==> config.mk <==
export PLATFORM = ihp-sg13g2
export DESIGN_NAME = instr_fetch
export DESIGN_NICKNAME = d
export VERILOG_FILES = /design/src/rtl/instr_fetch_pkg.sv /design/src/rtl/instr_fetch.sv
export SDC_FILE = /design/constraint.sdc
export NUM_CORES = 1
export LEC_CHECK = 0
export BUFFER_PORTS_ARGS = -buffer_cell sg13g2_buf_2
export CAP_MARGIN = 20
export CELL_PAD_IN_SITES_DETAIL_PLACEMENT = 0
export CELL_PAD_IN_SITES_GLOBAL_PLACEMENT = 1
export CORE_MARGIN = 17
export CORE_UTILIZATION = 33
export CTS_CLUSTER_SIZE = 6
export DETAILED_ROUTE_END_ITERATION = 16
export MAX_ROUTING_LAYER = Metal4
export PLACE_DENSITY = 0.77
export SYNTH_ARGS = -nofsm -noshare
export SYNTH_HDL_FRONTEND = slang
export SYNTH_SLANG_ARGS = --single-unit
export TNS_END_PERCENT = 10
==> constraint.sdc <==
create_clock -name clk -period 0.8 [get_ports clk]
set_input_delay 0.12 -clock clk [delete_from_list [all_inputs] [get_ports clk]]
set_output_delay 0.12 -clock clk [all_outputs]
set_load 0.01 [all_outputs]
==> src/rtl/instr_fetch_pkg.sv <==
// Shared types and constants for the instruction fetch stage.
package instr_fetch_pkg;

  localparam int ADDR_W_DEF  = 5;
  localparam int INSTR_W_DEF = 8;

  // Sequential PC advance applied after every fetched word.
  localparam int PC_STEP = 1;

  typedef enum logic [2:0] {
    S_IDLE,
    S_FETCH,
    S_WAIT,
    S_OUT,
    S_HALT
  } fetch_state_t;

endpackage

==> src/rtl/instr_fetch.sv <==
// Instruction fetch stage: reads one word per PC value from a synchronous
// instruction memory, hands it to the decoder over valid/ready, and steers
// the PC by +1 or by a relative branch offset. Halts once the PC wraps.
module instr_fetch
  import instr_fetch_pkg::*;
#(
  parameter int ADDR_W  = ADDR_W_DEF,
  parameter int INSTR_W = INSTR_W_DEF
) (
  input  logic               clk,
  input  logic               rst,
  input  logic               run,
  input  logic [ADDR_W-1:0]  pc_val,
  input  logic               pc_max_reached,
  output logic               pc_inc,
  output logic [ADDR_W-1:0]  pc_inc_val,
  output logic               imem_rd_en,
  output logic [ADDR_W-1:0]  imem_addr,
  input  logic [INSTR_W-1:0] imem_rdata,
  output logic               instr_valid,
  input  logic               instr_ready,
  output logic [INSTR_W-1:0] instr_data,
  output logic [ADDR_W-1:0]  instr_pc,
  input  logic               branch_req,
  input  logic [ADDR_W-1:0]  branch_off,
  output logic               halted
);

  fetch_state_t       state_q, state_d;
  logic [ADDR_W-1:0]  addr_q, addr_d;
  logic [INSTR_W-1:0] data_q, data_d;
  logic [ADDR_W-1:0]  ipc_q, ipc_d;

  // State and captured instruction registers; reset drops any pending word.
  always_ff @(posedge clk) begin
    if (rst) begin
      state_q <= S_IDLE;
      addr_q  <= '0;
      data_q  <= '0;
      ipc_q   <= '0;
    end else begin
      state_q <= state_d;
      addr_q  <= addr_d;
      data_q  <= data_d;
      ipc_q   <= ipc_d;
    end
  end

  // Next-state and strobe decode; every strobe is driven only from its state.
  always_comb begin
    state_d     = state_q;
    addr_d      = addr_q;
    data_d      = data_q;
    ipc_d       = ipc_q;
    pc_inc      = 1'b0;
    pc_inc_val  = '0;
    imem_rd_en  = 1'b0;
    imem_addr   = '0;
    instr_valid = 1'b0;
    halted      = 1'b0;

    case (state_q)
      S_IDLE: begin
        if (run) state_d = S_FETCH;
      end

      S_FETCH: begin
        // A set wrap flag means the previous word was the last one.
        if (pc_max_reached) begin
          state_d = S_HALT;
        end else begin
          imem_rd_en = 1'b1;
          imem_addr  = pc_val;
          addr_d     = pc_val;
          state_d    = S_WAIT;
        end
      end

      S_WAIT: begin
        // Memory data is valid now; advance the PC past this word.
        data_d     = imem_rdata;
        ipc_d      = addr_q;
        pc_inc     = 1'b1;
        pc_inc_val = ADDR_W'(PC_STEP);
        state_d    = S_OUT;
      end

      S_OUT: begin
        instr_valid = 1'b1;
        // A branch wins over ready: the word is dropped without handshake
        // and the PC (already past this word) is moved by the offset.
        if (branch_req) begin
          pc_inc     = 1'b1;
          pc_inc_val = branch_off;
          state_d    = S_FETCH;
        end else if (instr_ready) begin
          state_d = run ? S_FETCH : S_IDLE;
        end
      end

      S_HALT: begin
        halted = 1'b1;
      end

      default: begin
        state_d = S_IDLE;
      end
    endcase

    instr_data = data_q;
    instr_pc   = ipc_q;
  end

endmodule

==> ihp-sg13g2_excerpts/config.mk <==
# Excerpt of ihp-sg13g2/config.mk
# The design's config.mk overrides what is set with ?=.
export DONT_USE_CELLS += \
sg13g2_lgcp_1 \
sg13g2_sighold \
sg13g2_slgcp_1 \
sg13g2_dfrbp_2
export IO_PLACER_V ?= Metal2
export IO_PLACER_H ?= Metal3
export MIN_ROUTING_LAYER    ?= Metal2
export MAX_ROUTING_LAYER    ?= Metal5
==> ihp-sg13g2_excerpts/tech.lef <==
# Excerpt of ihp-sg13g2/lef/sg13g2_tech.lef
LAYER Metal2
  TYPE ROUTING ;
  DIRECTION VERTICAL ;
  PITCH 0.48 ;
  WIDTH 0.20 ;
END Metal2
LAYER Metal3
  TYPE ROUTING ;
  DIRECTION HORIZONTAL ;
  PITCH 0.42 ;
  WIDTH 0.20 ;
END Metal3
LAYER Metal4
  TYPE ROUTING ;
  DIRECTION VERTICAL ;
  PITCH 0.48 ;
  WIDTH 0.20 ;
END Metal4
LAYER Metal5
  TYPE ROUTING ;
  DIRECTION HORIZONTAL ;
  PITCH 0.42 ;
  WIDTH 0.20 ;
END Metal5
# Excerpt of ihp-sg13g2/lef/sg13g2_stdcell.lef
SITE CoreSite
  CLASS CORE ;
  SIZE 0.48 BY 3.78 ;
END CoreSite
==> ihp-sg13g2_excerpts/setRC.tcl <==
# Excerpt of ihp-sg13g2/setRC.tcl
# Resistance in kohm and capacitance in pF, per um of wire. Final timing uses extracted values instead.
set_layer_rc -layer Metal2 -resistance 2.53519E-03 -capacitance 1.69121E-04
set_layer_rc -layer Metal3 -resistance 1.54329E-03 -capacitance 1.82832E-04
set_layer_rc -layer Metal4 -resistance 6.31424E-04 -capacitance 1.66454E-04
set_layer_rc -layer Metal5 -resistance 6.84051E-04 -capacitance 8.57431E-05
set_wire_rc -signal -resistance 2.07259E-03 -capacitance 1.73072E-04
set_wire_rc -clock -resistance 2.48603E-03 -capacitance 1.44812E-04
==> ihp-sg13g2_excerpts/cells.lib <==
/* An excerpt, not the whole library; the values are those that the flow read. Cells: for some kinds
   of gate, the type with the most instances after synthesis (run 1). Some cells of the worst setup
   path after synthesis (run 1) are included. Some of that path's arcs have their delay table, with
   only the index points near the path's slews and loads. Where several tables fit an arc's edges,
   the slowest sets its delay; tables that set no delay on this path are left out. Everything else
   is left out. */
/* ihp-sg13g2/lib/sg13g2_stdcell_typ_1p20V_25C.lib */
library (sg13g2_stdcell_typ_1p20V_25C) {
  delay_model : table_lookup;
  capacitive_load_unit (1,pf);
  leakage_power_unit : "1pW";
  time_unit : "1ns";
  voltage_unit : "1V";
  input_threshold_pct_fall : 50;
  input_threshold_pct_rise : 50;
  nom_temperature : 25;
  nom_voltage : 1.2;
  output_threshold_pct_fall : 50;
  output_threshold_pct_rise : 50;
  slew_lower_threshold_pct_fall : 20;
  slew_lower_threshold_pct_rise : 20;
  slew_upper_threshold_pct_fall : 80;
  slew_upper_threshold_pct_rise : 80;
  operating_conditions (sg13g2_stdcell_typ_1p20V_25C) {
    process : 1;
    temperature : 25;
    voltage : 1.2;
  }
  lu_table_template (TIMING_DELAY_7x7ds1) {
    variable_1 : input_net_transition;
    variable_2 : total_output_net_capacitance;
  }
  cell (sg13g2_a21o_1) {
    area : 12.7008;
    pin (X) {
      direction : "output";
      function : "((A1*A2)+B1)";
      timing () {
        related_pin : "A2";
        timing_sense : positive_unate;
        timing_type : combinational;
        when : "!B1";
        cell_rise (TIMING_DELAY_7x7ds1) {
          index_1 ("0.0186, 0.0966");
          index_2 ("0.001, 0.0234");
          values ( \
            "0.0846909, 0.155278", \
            "0.117911, 0.188922" \
          );
        }
      }
    }
    pin (A1) {
      direction : "input";
      capacitance : 0.00271758;
    }
    pin (A2) {
      direction : "input";
      capacitance : 0.00280734;
    }
    pin (B1) {
      direction : "input";
      capacitance : 0.00263163;
    }
  }
  cell (sg13g2_a21oi_1) {
    area : 9.072;
    cell_leakage_power : 114.477;
    pin (Y) {
      direction : "output";
      function : "!((A1*A2)+B1)";
    }
    pin (A1) {
      direction : "input";
      capacitance : 0.00301392;
    }
    pin (A2) {
      direction : "input";
      capacitance : 0.00304949;
    }
    pin (B1) {
      direction : "input";
      capacitance : 0.00287829;
    }
  }
  cell (sg13g2_and3_2) {
    area : 12.7008;
    pin (X) {
      direction : "output";
      function : "(A*B*C)";
      timing () {
        related_pin : "C";
        timing_sense : positive_unate;
        timing_type : combinational;
        cell_rise (TIMING_DELAY_7x7ds1) {
          index_1 ("0.0186, 0.0966, 0.174");
          index_2 ("0.001, 0.0468");
          values ( \
            "0.125011, 0.213921", \
            "0.155033, 0.24422", \
            "0.177916, 0.268346" \
          );
        }
      }
    }
    pin (A) {
      direction : "input";
      capacitance : 0.00255446;
    }
    pin (B) {
      direction : "input";
      capacitance : 0.00252396;
    }
    pin (C) {
      direction : "input";
      capacitance : 0.00252784;
    }
  }
  cell (sg13g2_buf_8) {
    area : 23.5872;
    pin (X) {
      direction : "output";
      function : "A";
      timing () {
        related_pin : "A";
        timing_sense : positive_unate;
        timing_type : combinational;
        cell_rise (TIMING_DELAY_7x7ds1) {
          index_1 ("0.0186, 0.0966");
          index_2 ("0.001, 0.1872");
          values ( \
            "0.0558704, 0.128711", \
            "0.0936785, 0.167695" \
          );
        }
      }
    }
    pin (A) {
      direction : "input";
      capacitance : 0.00856578;
    }
  }
  cell (sg13g2_dfrbpq_1) {
    area : 48.9888;
    cell_leakage_power : 510.516;
    pin (Q) {
      direction : "output";
      function : "IQ";
      timing () {
        related_pin : "CLK";
        timing_sense : non_unate;
        timing_type : rising_edge;
        cell_rise (TIMING_DELAY_7x7ds1) {
          index_1 ("0.0186, 0.0966, 0.174");
          index_2 ("0.001, 0.0234, 0.039");
          values ( \
            "0.156312, 0.221556, 0.264872", \
            "0.193883, 0.259702, 0.303134", \
            "0.219552, 0.28525, 0.328671" \
          );
        }
      }
    }
    pin (CLK) {
      direction : "input";
      capacitance : 0.00276968;
    }
    pin (D) {
      direction : "input";
      capacitance : 0.00141962;
    }
    pin (RESET_B) {
      direction : "input";
      capacitance : 0.00508666;
    }
    ff (IQ,IQN) {
      clear : "RESET_B'";
      clocked_on : "CLK";
      next_state : "D";
    }
  }
  cell (sg13g2_nand3_1) {
    area : 9.072;
    cell_leakage_power : 87.1848;
    pin (Y) {
      direction : "output";
      function : "!(A*B*C)";
    }
    pin (A) {
      direction : "input";
      capacitance : 0.00287977;
    }
    pin (B) {
      direction : "input";
      capacitance : 0.00300949;
    }
    pin (C) {
      direction : "input";
      capacitance : 0.00297917;
    }
  }
  cell (sg13g2_nor2b_2) {
    area : 12.7008;
    pin (Y) {
      direction : "output";
      function : "!(A+!B_N)";
      timing () {
        related_pin : "B_N";
        timing_sense : positive_unate;
        timing_type : combinational;
        cell_rise (TIMING_DELAY_7x7ds1) {
          index_1 ("0.0186, 0.0966, 0.174");
          index_2 ("0.001, 0.0468");
          values ( \
            "0.0785573, 0.213982", \
            "0.116584, 0.252127", \
            "0.14183, 0.278166" \
          );
        }
      }
    }
    pin (A) {
      direction : "input";
      capacitance : 0.00567165;
    }
    pin (B_N) {
      direction : "input";
      capacitance : 0.00268047;
    }
  }
}
---- Word level (Yosys, flattened, before mapping) ----
Index checks and enable logic that the tools add are counted.
storage, ports and cells
  bits in read-only memories .............. 0
  output and inout bits ................... 27
  logic and storage cells ................. 31
  bits in latches ......................... 0
  bits of input ports ..................... 24
  RAM bits ................................ 0
  memories ................................ 0
  bits in registers ....................... 21
cells by class
  equal/unequal tests ..................... 6
  $add $sub $neg .......................... 0
  reductions and logical operators ........ 3
  multiplexer cells ....................... 16
  shift-type cells ........................ 0
  order comparisons ....................... 0
  bitwise logic cells ..................... 2
  div/mod/pow operators ................... 0
  $mul .................................... 0
operators with widths
  cell                                                              count
  5-bit 2-to-1 mux                                                  3
  3-bit one-hot mux with 5 select lines                             1
  3-bit 2-to-1 mux                                                  4
  5-bit one-hot mux with 2 select lines                             1
  3-bit by 2-bit == test with 1-bit output (second input constant)  2
  1-bit 2-to-1 mux                                                  6
  3-bit by 1-bit == test with 1-bit output (second input constant)  1
  3-bit == test (second input constant)                             1
  3-bit zero test                                                   1
  3-bit inequality test (second input constant)                     1
  3-bit AND reduction                                               1
  2-bit inequality test (second input constant)                     1
  1-bit NOT                                                         2
  1-bit one-hot mux with 2 select lines                             1
  2-bit AND reduction                                               1

---- Depth between registers and ports, before layout ----
Gate-level depths: netlist (run 1).
  depth after elaboration ................. 4
  mapped depth ............................ 5
  mapped depth without buffers ............ 3

---- Worst setup path before layout (run 1) ----
OpenSTA, ideal clock, no wires.
  path kind ............................... flip-flop to output port
  start ................................... register state_q[0]
  end ..................................... output pc_inc_val[0]
  slack ................................... -0.031 ns
  path buffers ............................ 1
  data arrival time ....................... 0.711 ns
  stages on the path, launching flop included .. 5
  required time ........................... 0.680 ns
  path through ............................ dfrbpq_1 > nor2b_2 > buf_8 > and3_2 > a21o_1
between the ends
  longest elaborated chain between the ends .. 2
  elaborated cells between the ends (all ways) .. 3
  those cells by class .................... eq/ne: 2; mux: 1
ends and longest elaborated chain
  element                                    RTL line           text
  start, declared                            instr_fetch.sv:29  fetch_state_t state_q, state_d;
  start signal, assigned                     instr_fetch.sv:42  state_q <= state_d;
  3-bit by 2-bit == test with 1-bit output   instr_fetch.sv:62  case (state_q)
  5-bit one-hot mux with 2 select lines (*)  instr_fetch.sv:62
  end, declared                              instr_fetch.sv:16  output logic [ADDR_W-1:0] pc_inc_val,
Mark *: on every way between the ends. The rest lies on a longest branch, timed or not.

---- Worst setup path after layout (run 1) ----
Ends and elaborated chain as after synthesis.

---- Cells and area after synthesis (run 1), for the excerpt's cell types ----
cells by type
  cell type         count  area (µm²)
  dfrbpq_1          21     1028.8
  a21oi_1           21     190.5
  nand3_1           19     172.4
  buf_8             2      47.2
  a21o_1            1      12.7
  and3_2            1      12.7
  nor2b_2           1      12.7
  other types (16)  54     497.1
  total             120    1974.0

---- Cell delays on the worst setup path before layout (run 1) ----
OpenSTA, ideal clock, no wires.
start of the path
  path kind ............................... flip-flop to output port
  launch clock arrival .................... 0.0000 ns
arc by arc
  cell type  pins      edges         slew at the input (ns)  load (pF)  cell delay (ns)
  dfrbpq_1   CLK to Q  rise to rise  0.0000                  0.0198     0.2019
  nor2b_2    B_N to Y  rise to rise  0.0892                  0.0087     0.1358
  buf_8      A to X    rise to rise  0.0555                  0.0300     0.0852
  and3_2     C to X    rise to rise  0.0300                  0.0157     0.1579
  a21o_1     A2 to X   rise to rise  0.0587                  0.0100     0.1302
end of the path
  data arrival time ....................... 0.7110 ns
  required time ........................... 0.6800 ns
  slack ................................... -0.0310 ns

==> results of run 1 <==
Yosys cell counts, drive strengths merged:
| library cell | count |
|---|---|
| a21oi | 21 |
| dfrbpq | 21 |
| nand3 | 19 |
| o21ai | 18 |
| buf | 10 |
| inv | 7 |
| and2 | 5 |
| nor2 | 5 |
| nor2b | 3 |
| nand2b | 2 |
| nor4 | 2 |
| or2 | 2 |
| a21o | 1 |
| a22oi | 1 |
| and3 | 1 |
| nor3 | 1 |
| tiehi | 1 |
timing repair:
action / CTS / global route
pin swaps: 9 / 7
gates resized for setup: 5 / 6
setup endpoints to repair: 25 / 34
setup buffers: 2 / 3
endpoints found under the hold margin: 0 / 0
cell families (layout without fill, tap and decap cells):
logic type | after synthesis | count (layout)
flip-flops | 21 | 21
AO/OA/AOI/OAI | 41 | 41
buffers and inverters | 17 | 89
other | 1 | 21
AND/OR/NAND/NOR | 40 | 40
power groups by stage:
stage | Sequential, uW | Clock [uW] | Combinational [uW]
2_1_floorplan | 1500 | 0 | 151
3_3_place_gp | 1500 | 0 | 245
3_5_place_dp | 1500 | 0 | 251
4_1_cts | 1480 | 496 | 259
5_1_grt | 1480 | 541 | 306
6_report | 1480 | 483 | 274
worst max-delay path: stages, from the launching register on:
cell and delay (ns):
dfrbpq_2 0.21, nor2b_2 0.14, and3_2 0.18, a21o_1 0.12, buf_2 0.09
metal layers:
metal   up-vias  wire length, um  part of all wire [%]  track usage, %
Metal5        -                0                     0               -
Metal3       18             1767                    38           7.715
Metal4        0               76                   1.7               0
Metal2      474             2752                    60           14.99
Metal1      592                -                     -               -
area by class of cell:
type,instances,share of cell area [%]
clock buffers,5,2.613
repair buffers,74,24.95
multi-input cells,81,27.76
clock inverters,3,0.5879
flip-flops and latches,21,37.23
tie cells,21,5.487
inverters,7,1.372
through the flow:
stage | TNS (ns) | cells | util, % | setup WS, ns
3_5_place_dp | -0.06563 | 199 | 47.30 | -0.02223
6_report | -2.598 | 212 | 50.36 | -0.2376
5_1_grt | -4.546 | 212 | 50.36 | -0.2926
4_1_cts | -2.630 | 209 | 49.41 | -0.2094
3_3_place_gp | 0 | 199 | 47.30 | 0.01550
2_1_floorplan | 0 | 140 | - | 0.0001789
worst paths after layout:
| check | to | cells after the start | slack, ns | start |
|---|---|---|---|---|
| worst max-delay path | pc_inc_val[0] | 4 | -0.24 | state_q[0] |
| worst min-delay path | instr_pc[3] | 2 | 0.08 | rst |
| worst max register to register | instr_pc[0] | 5 | 0 | state_q[0] |
| worst min register to register | instr_pc[3] | 2 | 0.30 | addr_q[3] |
flip-flops by register name, summed over array words and instances, names as in the netlist:
name,count
addr_q,5
instr_data,8
instr_pc,5
state_q,3
cell usage in the layout (no fill, tap or decap), types with 3 or more instances in the layout:
cell type,netlist,layout
dfrbpq_2,0,3
inv_1,7,10
buf_2,3,55
dfrbpq_1,21,18
buf_1,4,15
o21ai_1,18,18
nand3_1,19,19
and2_1,5,5
buf_4,0,6
tiehi,1,21
buf_8,2,3
nor2_1,4,3
a21oi_1,21,19
==> impl_metrics.py, run 1 <==
metrics = {
    "synth": {
        "synth_cell_types": 23,
        "yosys.area_share.simple_pct": 18.93,
        "syn_inst": 120,
        "synth_top_area_share_pct": 52.11,
        "syn_area_um2": 1974,
        "synth_comb_area_leader": "compound AO/OA/AOI/OAI gates",
        "yosys.area.top_type": "dfrbpq_1",
        "synth.area.top_cells": "dfrbpq_1, a21oi_1, nand3_1",
        "postSynthAreaPerCell_um2": 16.45,
        "ys_seq_elements": 21,
        "muxShareOfSynthArea_pct": 0,
        "ys_seq_area_share_pct": 52.11,
        "synth_warnings": 1,
        "synth-compound-area-share_pct": 19.12,
        "synth-xor-area-share_pct": 0,
    },
    "sta": {
        "drv_fanout": 0,
        "worst_pin_slew_ns": 0.1632,
        "setup_violations": 16,
        "slew_viol_final": 0,
        "rsz0062_at_grt": "true",
        "slew_headroom_pct": 93.49,
        "hold_violations": 0,
        "whs_ns": 0.08110,
        "setup_ws_ns": -0.2376,
        "finalCriticalPeriod_ns": 1.038,
        "max_clock_freq_mhz": 963.8,
        "finalClockSkew_ns": 0.003046,
        "fin_crit_sh_pct": 129.7,
    },
    "floorplan": {
        "taps": 0,
        "die_area_um2": 12400,
        "die_height_um": 111.3,
        "boundaryPins": 51,
        "die_x_um": 111.3,
        "initial_utilization_pct": 35.79,
        "core_um2": 5516,
        "rows": 19,
    },
    "drt": {
        "drtAntennaViolNets": 0,
        "viasPerCell": 5.113,
        "drt_first_iter_violations": 72,
        "vias": 1084,
        "totalWireLength_mm": 4.595,
        "dr.pass1.iters": 4,
        "wl_per_cell_um": 21.67,
        "drc": 0,
    },
    "power": {
        "pwr-share-clk_pct": 21.6,
        "p_total_uw": 2238,
        "peakVddDrop_mv": 6.158,
        "internal-power_uw": 1836,
        "p_leak_uw": 0.1836,
        "power.density_nw_per_um2": 805.5,
        "p_sw_uw": 401.1,
        "power_frac_seq_pct": 66.2,
        "pwr-share-comb_pct": 12.2,
        "switching_share_pct": 17.92,
    },
    "grt": {
        "antenna_found_initial": 0,
        "grt_max_degree": 9,
        "track_usage_pct": 7.584,
        "grt_pass1_vias": 1171,
        "grt_pass1_wl_mm": 7.394,
        "grt-ovfl-total": 0,
    },
    "final_layout": {
        "final_cell_area_um2": 2778,
        "multi_input_area_um2": 771.1,
        "insertedDiodeCount": 0,
        "fillerInstances": 338,
        "nNetsFinal": 235,
        "area_growth_pct": 40.72,
        "seqCellArea_um2": 1034,
        "drive_above_1_share_pct": 35.38,
    },
    "worst_setup_path": {
        "arrival_ns": 0.92,
        "worstPathRequired_ns": 0.68,
        "cp-end-kind": "output pin",
        "worstSetupStartpointType": "flop",
        "crit_fanout": 6,
        "crit_type": "reg -> out",
    },
    "clock_tree": {
        "clkSinkCount": 21,
        "ctsRootBufferMaster": "buf_4",
        "clk_pin_slew_ns": 0.04,
        "cts_tree": "done",
        "htreeDepth": 2,
        "cts_buffer_depth": 2,
        "clk_latency_ns": 0.19,
        "postCtsHoldBufs": 0,
        "cts_buffers": 5,
    },
    "worst_hold_path": {
        "hold_class": "in -> reg",
    },
    "run_status": {
        "violations": "negative setup slack",
        "status": "complete, but fails checks",
    },
    "flow_run": {
        "cap_violations": 0,
    },
    "place": {
        "dpl_cell_area_um2": 2609,
        "port_buffers": 50,
        "place.gp.congestion": 0.6624,
        "dpl.hpwl_mm": 3.800,
    },
}
Power figures use the tool's default switching activity.
==> run 2: changes to the inputs <==
--- a/config.mk
+++ b/config.mk
@@ -15,6 +15,7 @@
 export DETAILED_ROUTE_END_ITERATION = 16
 export MAX_ROUTING_LAYER = Metal4
 export PLACE_DENSITY = 0.77
+export REMOVE_ABC_BUFFERS = 1
 export SYNTH_ARGS = -nofsm -noshare
 export SYNTH_HDL_FRONTEND = slang
 export SYNTH_SLANG_ARGS = --single-unit
==> impl_metrics.py, run 2 (synthesis results as in run 1) <==
metrics = {
    "run_status": {
        "status": "complete, but fails checks",
        "violations": "negative setup slack",
    },
    "place": {
        "dp_slack_ns": -0.05087,
        "port_buffers": 50,
        "place.gp.congestion": 0.6848,
        "dp.cells": 201,
        "dpl.hpwl_mm": 3.813,
        "dpl_cell_area_um2": 2595,
    },
    "final_layout": {
        "fillerInstances": 352,
        "final_common_cell": "buf_2",
        "final_cell_area_um2": 2758,
        "finish.utilization_pct": 50.00,
        "nNetsFinal": 237,
        "largest_reg_flops": 8,
        "area_growth_pct": 39.71,
        "insertedDiodeCount": 0,
        "drive_above_1_share_pct": 34.11,
        "final_cell_mix": "buf_2, a21oi_1, tiehi",
        "finalNonFillerCells": 214,
    },
    "drt": {
        "viasPerCell": 5.061,
        "totalWireLength_mm": 4.658,
        "drtAntennaViolNets": 0,
        "drc": 0,
        "wl_per_cell_um": 21.77,
        "dr.pass1.iters": 4,
        "drt_first_iter_violations": 29,
        "vias": 1083,
    },
    "clock_tree": {
        "cts_buffers": 5,
        "clk_pin_slew_ns": 0.04,
        "ctsRootBufferMaster": "buf_4",
        "cts_tree": "done",
        "clkSinkCount": 21,
        "cts_buffer_depth": 2,
        "htreeDepth": 2,
        "clk_latency_ns": 0.19,
    },
    "grt": {
        "grt_pass1_vias": 1133,
        "grt-ovfl-total": 0,
        "track_usage_pct": 7.537,
        "antenna_found_initial": 0,
        "grt_max_degree": 9,
        "grt_pass1_wl_mm": 7.264,
    },
    "worst_setup_path": {
        "worstSetupStartpointType": "flop",
        "crit_chain": "nor2b_2 > and3_2 > and2_1 > buf_2",
        "reg2reg_from": "state_q[0]",
        "crit_type": "reg -> out",
        "cp-startpoint": "state_q[0]",
        "critPathSlowestCell": "dfrbpq_2",
        "arrival_ns": 0.88,
        "critPathMaxStageDelay_ns": 0.19,
        "crit_fanout": 6,
        "cp-end-kind": "output pin",
        "worstPathRequired_ns": 0.68,
    },
    "sta": {
        "finalCriticalPeriod_ns": 1.003,
        "slew_headroom_pct": 93.47,
        "drv_fanout": 0,
        "fin_crit_sh_pct": 125.3,
        "max_clock_freq_mhz": 997.3,
        "slew_viol_final": 0,
        "hold_violations": 0,
        "worst_pin_slew_ns": 0.1637,
        "rsz0062_at_grt": "true",
        "setup_violations": 20,
        "setup_ws_ns": -0.2027,
        "finalClockSkew_ns": 0.002110,
    },
    "floorplan": {
        "rows": 19,
        "boundaryPins": 51,
        "die_area_um2": 12400,
        "core_um2": 5516,
        "initial_utilization_pct": 35.79,
        "die_x_um": 111.3,
        "die_height_um": 111.3,
        "taps": 0,
    },
    "worst_hold_path": {
        "hold_class": "in -> reg",
        "min_from": "rst",
    },
    "power": {
        "peakVddDrop_mv": 3.822,
        "p_leak_uw": 0.1816,
        "p_total_uw": 2220,
        "power.density_nw_per_um2": 804.9,
    },
    "flow_run": {
        "cap_violations": 0,
    },
}
## run 2: cell types whose count changed in the layout (fill, tap and decap cells not counted), sizes merged
cell and delta:
buf +2
## run 2: final cells by class
cell class                 count  area [um^2]  area share [%]
multi-input combinational     81        762.0           27.63
tie                           21        152.4           5.526
sequential                    21         1032           37.43
inverter                       7        38.10           1.382
timing repair buffer          76        684.0           24.80
clock inverter                 3        16.33          0.5921
clock buffer                   5        72.58           2.632
## run 2: power breakdown
part / internal [uW] / switching (uW) / total [uW]
clock: 242 / 241 / 483
sequential: 1460 / 12.5 / 1480
combinational: 118 / 144 / 262
## run 2: final timing paths
kind | endpoint | slack [ns] | cells past startpoint
worst max-delay path | pc_inc_val[4] | -0.20 | 4
worst min-delay path | state_q[1] | 0.11 | 2
worst max register to register | addr_q[0] | -0.08 | 6
worst min register to register | state_q[0] | 0.29 | 1
## run 2: per-layer routing
metal / up-vias / track usage (%) / routed length [um]
Metal5: - / - / 0
Metal4: 0 / 0 / 49
Metal3: 12 / 8.270 / 2072
Metal2: 472 / 14.10 / 2536
Metal1: 599 / - / -
## run 2: critical path, delay by kind of cell, from the launching register on
kind,cells,cell delay (ns)
flops,1,0.19
buf+inv,1,0.09
simple gates,3,0.40
## run 2: stage by stage
step / setup TNS (ns) / hold slack [ns]
floorplan: -2.365 / 0.1727
global placement: -0.04397 / 0.2940
detailed placement: -0.3020 / 0.2959
CTS: -2.826 / 0.1010
global route: -4.823 / 0.09949
finish: -2.560 / 0.1082
## run 2: repair_timing
item	in CTS	in global routing
setup endpoints to repair	30	34
hold buffers	0	0
setup buffers	3	2
resized for setup	3	7
pin swaps	10	4
==> run 3: changes to the inputs <==
==> constraint.sdc (replaced) <==
create_clock -name clk -period 0.9 [get_ports clk]
set_input_delay 0.135 -clock clk [delete_from_list [all_inputs] [get_ports clk]]
set_output_delay 0.135 -clock clk [all_outputs]
set_load 0.01 [all_outputs]
==> impl_metrics.py, run 3 (synthesis results as in run 1) <==
metrics = {
    "floorplan": {
        "die_area_um2": 12400,
        "die_height_um": 111.3,
        "initial_utilization_pct": 35.79,
        "rows": 19,
        "boundaryPins": 51,
        "taps": 0,
        "die_x_um": 111.3,
        "core_um2": 5516,
    },
    "worst_setup_path": {
        "crit_fanout": 7,
        "cp-startpoint": "state_q[0]",
        "crit_chain": "nor2b_2 > buf_4 > nand3_1 > inv_1 > buf_2",
        "critPathSlowestCell": "dfrbpq_2",
        "cp-end-kind": "output pin",
        "critPathMaxStageDelay_ns": 0.20,
        "worstSetupStartpointType": "flop",
        "reg2reg_from": "state_q[0]",
        "crit_type": "reg -> out",
        "path_delay_family": "buffers and inverters",
        "cp_num_buf_inv": 3,
        "worstPathRequired_ns": 0.76,
        "arrival_ns": 0.87,
    },
    "drt": {
        "drtAntennaViolNets": 0,
        "wl_metal2_mm": 2.678,
        "viasPerCell": 5.231,
        "dr.pass1.iters": 4,
        "drc": 0,
        "wl_metal4_um": 97,
        "drt_first_iter_violations": 75,
        "wl_per_cell_um": 22.97,
        "totalWireLength_mm": 4.870,
        "vias": 1109,
        "route.metal3.wl_mm": 2.095,
    },
    "final_layout": {
        "final_cell_mix": "buf_2, tiehi, a21oi_1",
        "fillerInstances": 346,
        "drive_above_1_share_pct": 35.85,
        "largest_reg_flops": 8,
        "area_growth_pct": 40.44,
        "final_common_cell": "buf_2",
        "insertedDiodeCount": 0,
        "nNetsFinal": 235,
        "final_cell_area_um2": 2772,
    },
    "grt": {
        "grt-ovfl-total": 0,
        "grt_pass1_wl_mm": 7.488,
        "grt_max_degree": 9,
        "metal3_usage_pct": 8.416,
        "grt_busiest_layer": "Metal2",
        "use_metal4_pct": 0,
        "use_metal2_pct": 14.26,
        "antenna_found_initial": 0,
        "track_usage_pct": 7.642,
        "grt_pass1_vias": 1162,
    },
    "place": {
        "dp_slack_ns": -0.009043,
        "port_buffers": 50,
        "place.gp.congestion": 0.6850,
        "dpl.hpwl_mm": 3.858,
        "dpl_cell_area_um2": 2562,
    },
    "sta": {
        "slew_viol_final": 0,
        "worst_pin_slew_ns": 0.1634,
        "fin_tns_setup_ns": -1.018,
        "whs_ns": 0.1169,
        "max_clock_freq_mhz": 992.3,
        "setup_violations": 15,
        "setup_ws_ns": -0.1078,
        "rsz0062_at_grt": "true",
        "slew_headroom_pct": 93.49,
        "drv_fanout": 0,
        "finalCriticalPeriod_ns": 1.008,
        "fin_crit_sh_pct": 112.0,
        "finalClockSkew_ns": 0.002162,
        "hold_violations": 0,
    },
    "clock_tree": {
        "clkSinkCount": 21,
        "cts_tree": "done",
        "ctsRootBufferMaster": "buf_4",
        "htreeDepth": 2,
        "clk_pin_slew_ns": 0.04,
        "cts_buffer_depth": 2,
        "clk_latency_ns": 0.19,
        "cts_buffers": 5,
    },
    "worst_hold_path": {
        "hold_class": "in -> reg",
        "min_from": "rst",
    },
    "power": {
        "power.density_nw_per_um2": 716.2,
        "p_total_uw": 1986,
        "p_leak_uw": 0.1843,
        "peakVddDrop_mv": 2.783,
    },
    "run_status": {
        "status": "complete, but fails checks",
        "violations": "negative setup slack",
    },
    "flow_run": {
        "cap_violations": 0,
    },
}
[run 3: changes by cell type in the layout (fill, tap and decap cells not counted), sizes merged]
cell and change:
buf -2
[run 3: final timing paths]
check	cells after the start	endpoint	slack [ns]
min reg2reg	2	instr_pc[2]	0.31
min	2	instr_pc[0]	0.12
max reg2reg	6	addr_q[0]	-0.01
max	5	imem_addr[0]	-0.11
[run 3: what timing repair did]
action / 4_1_cts / 5_1_grt
setup endpoints to repair: 23 / 28
setup buffers: 3 / 6
hold buffers: 0 / 0
gates resized for setup: 8 / 8
pin swaps: 9 / 7
[run 3: worst reg2reg max path, stage delays in order, from the launching register on]
cell and delay, ns:
dfrbpq_2 0.20, nor2b_2 0.11, buf_4 0.11, nand3_1 0.12
buf_1 0.10, buf_1 0.07, a21oi_1 0.07
[run 3: area by class of cell]
class	count	area (um^2)	share of cell area [%]
repair buffers	74	691.3	24.93
clock buffers	5	72.58	2.618
clock inverters	3	16.33	0.5890
flip-flops and latches	21	1034	37.30
multi-input cells	81	767.5	27.68
tie cells	21	152.4	5.497
inverters	7	38.10	1.374
[run 3: report_power, final]
group,internal (uW),switching (uW)
sequential,1300,12.9
combinational,114,133
clock,215,210
total,1630,356
[run 3: per-stage QoR]
step,cells,util (%)
after floorplan,130,-
after global placement,195,46.45
after detailed placement,195,46.45
after CTS,206,48.88
after global routing,212,50.26
final,212,50.26
[run 3: routing by layer]
metal	vias to the layer above	part of all wire, %
Metal1	596	-
Metal5	-	0
Metal4	0	2.0
Metal2	493	55
Metal3	20	43
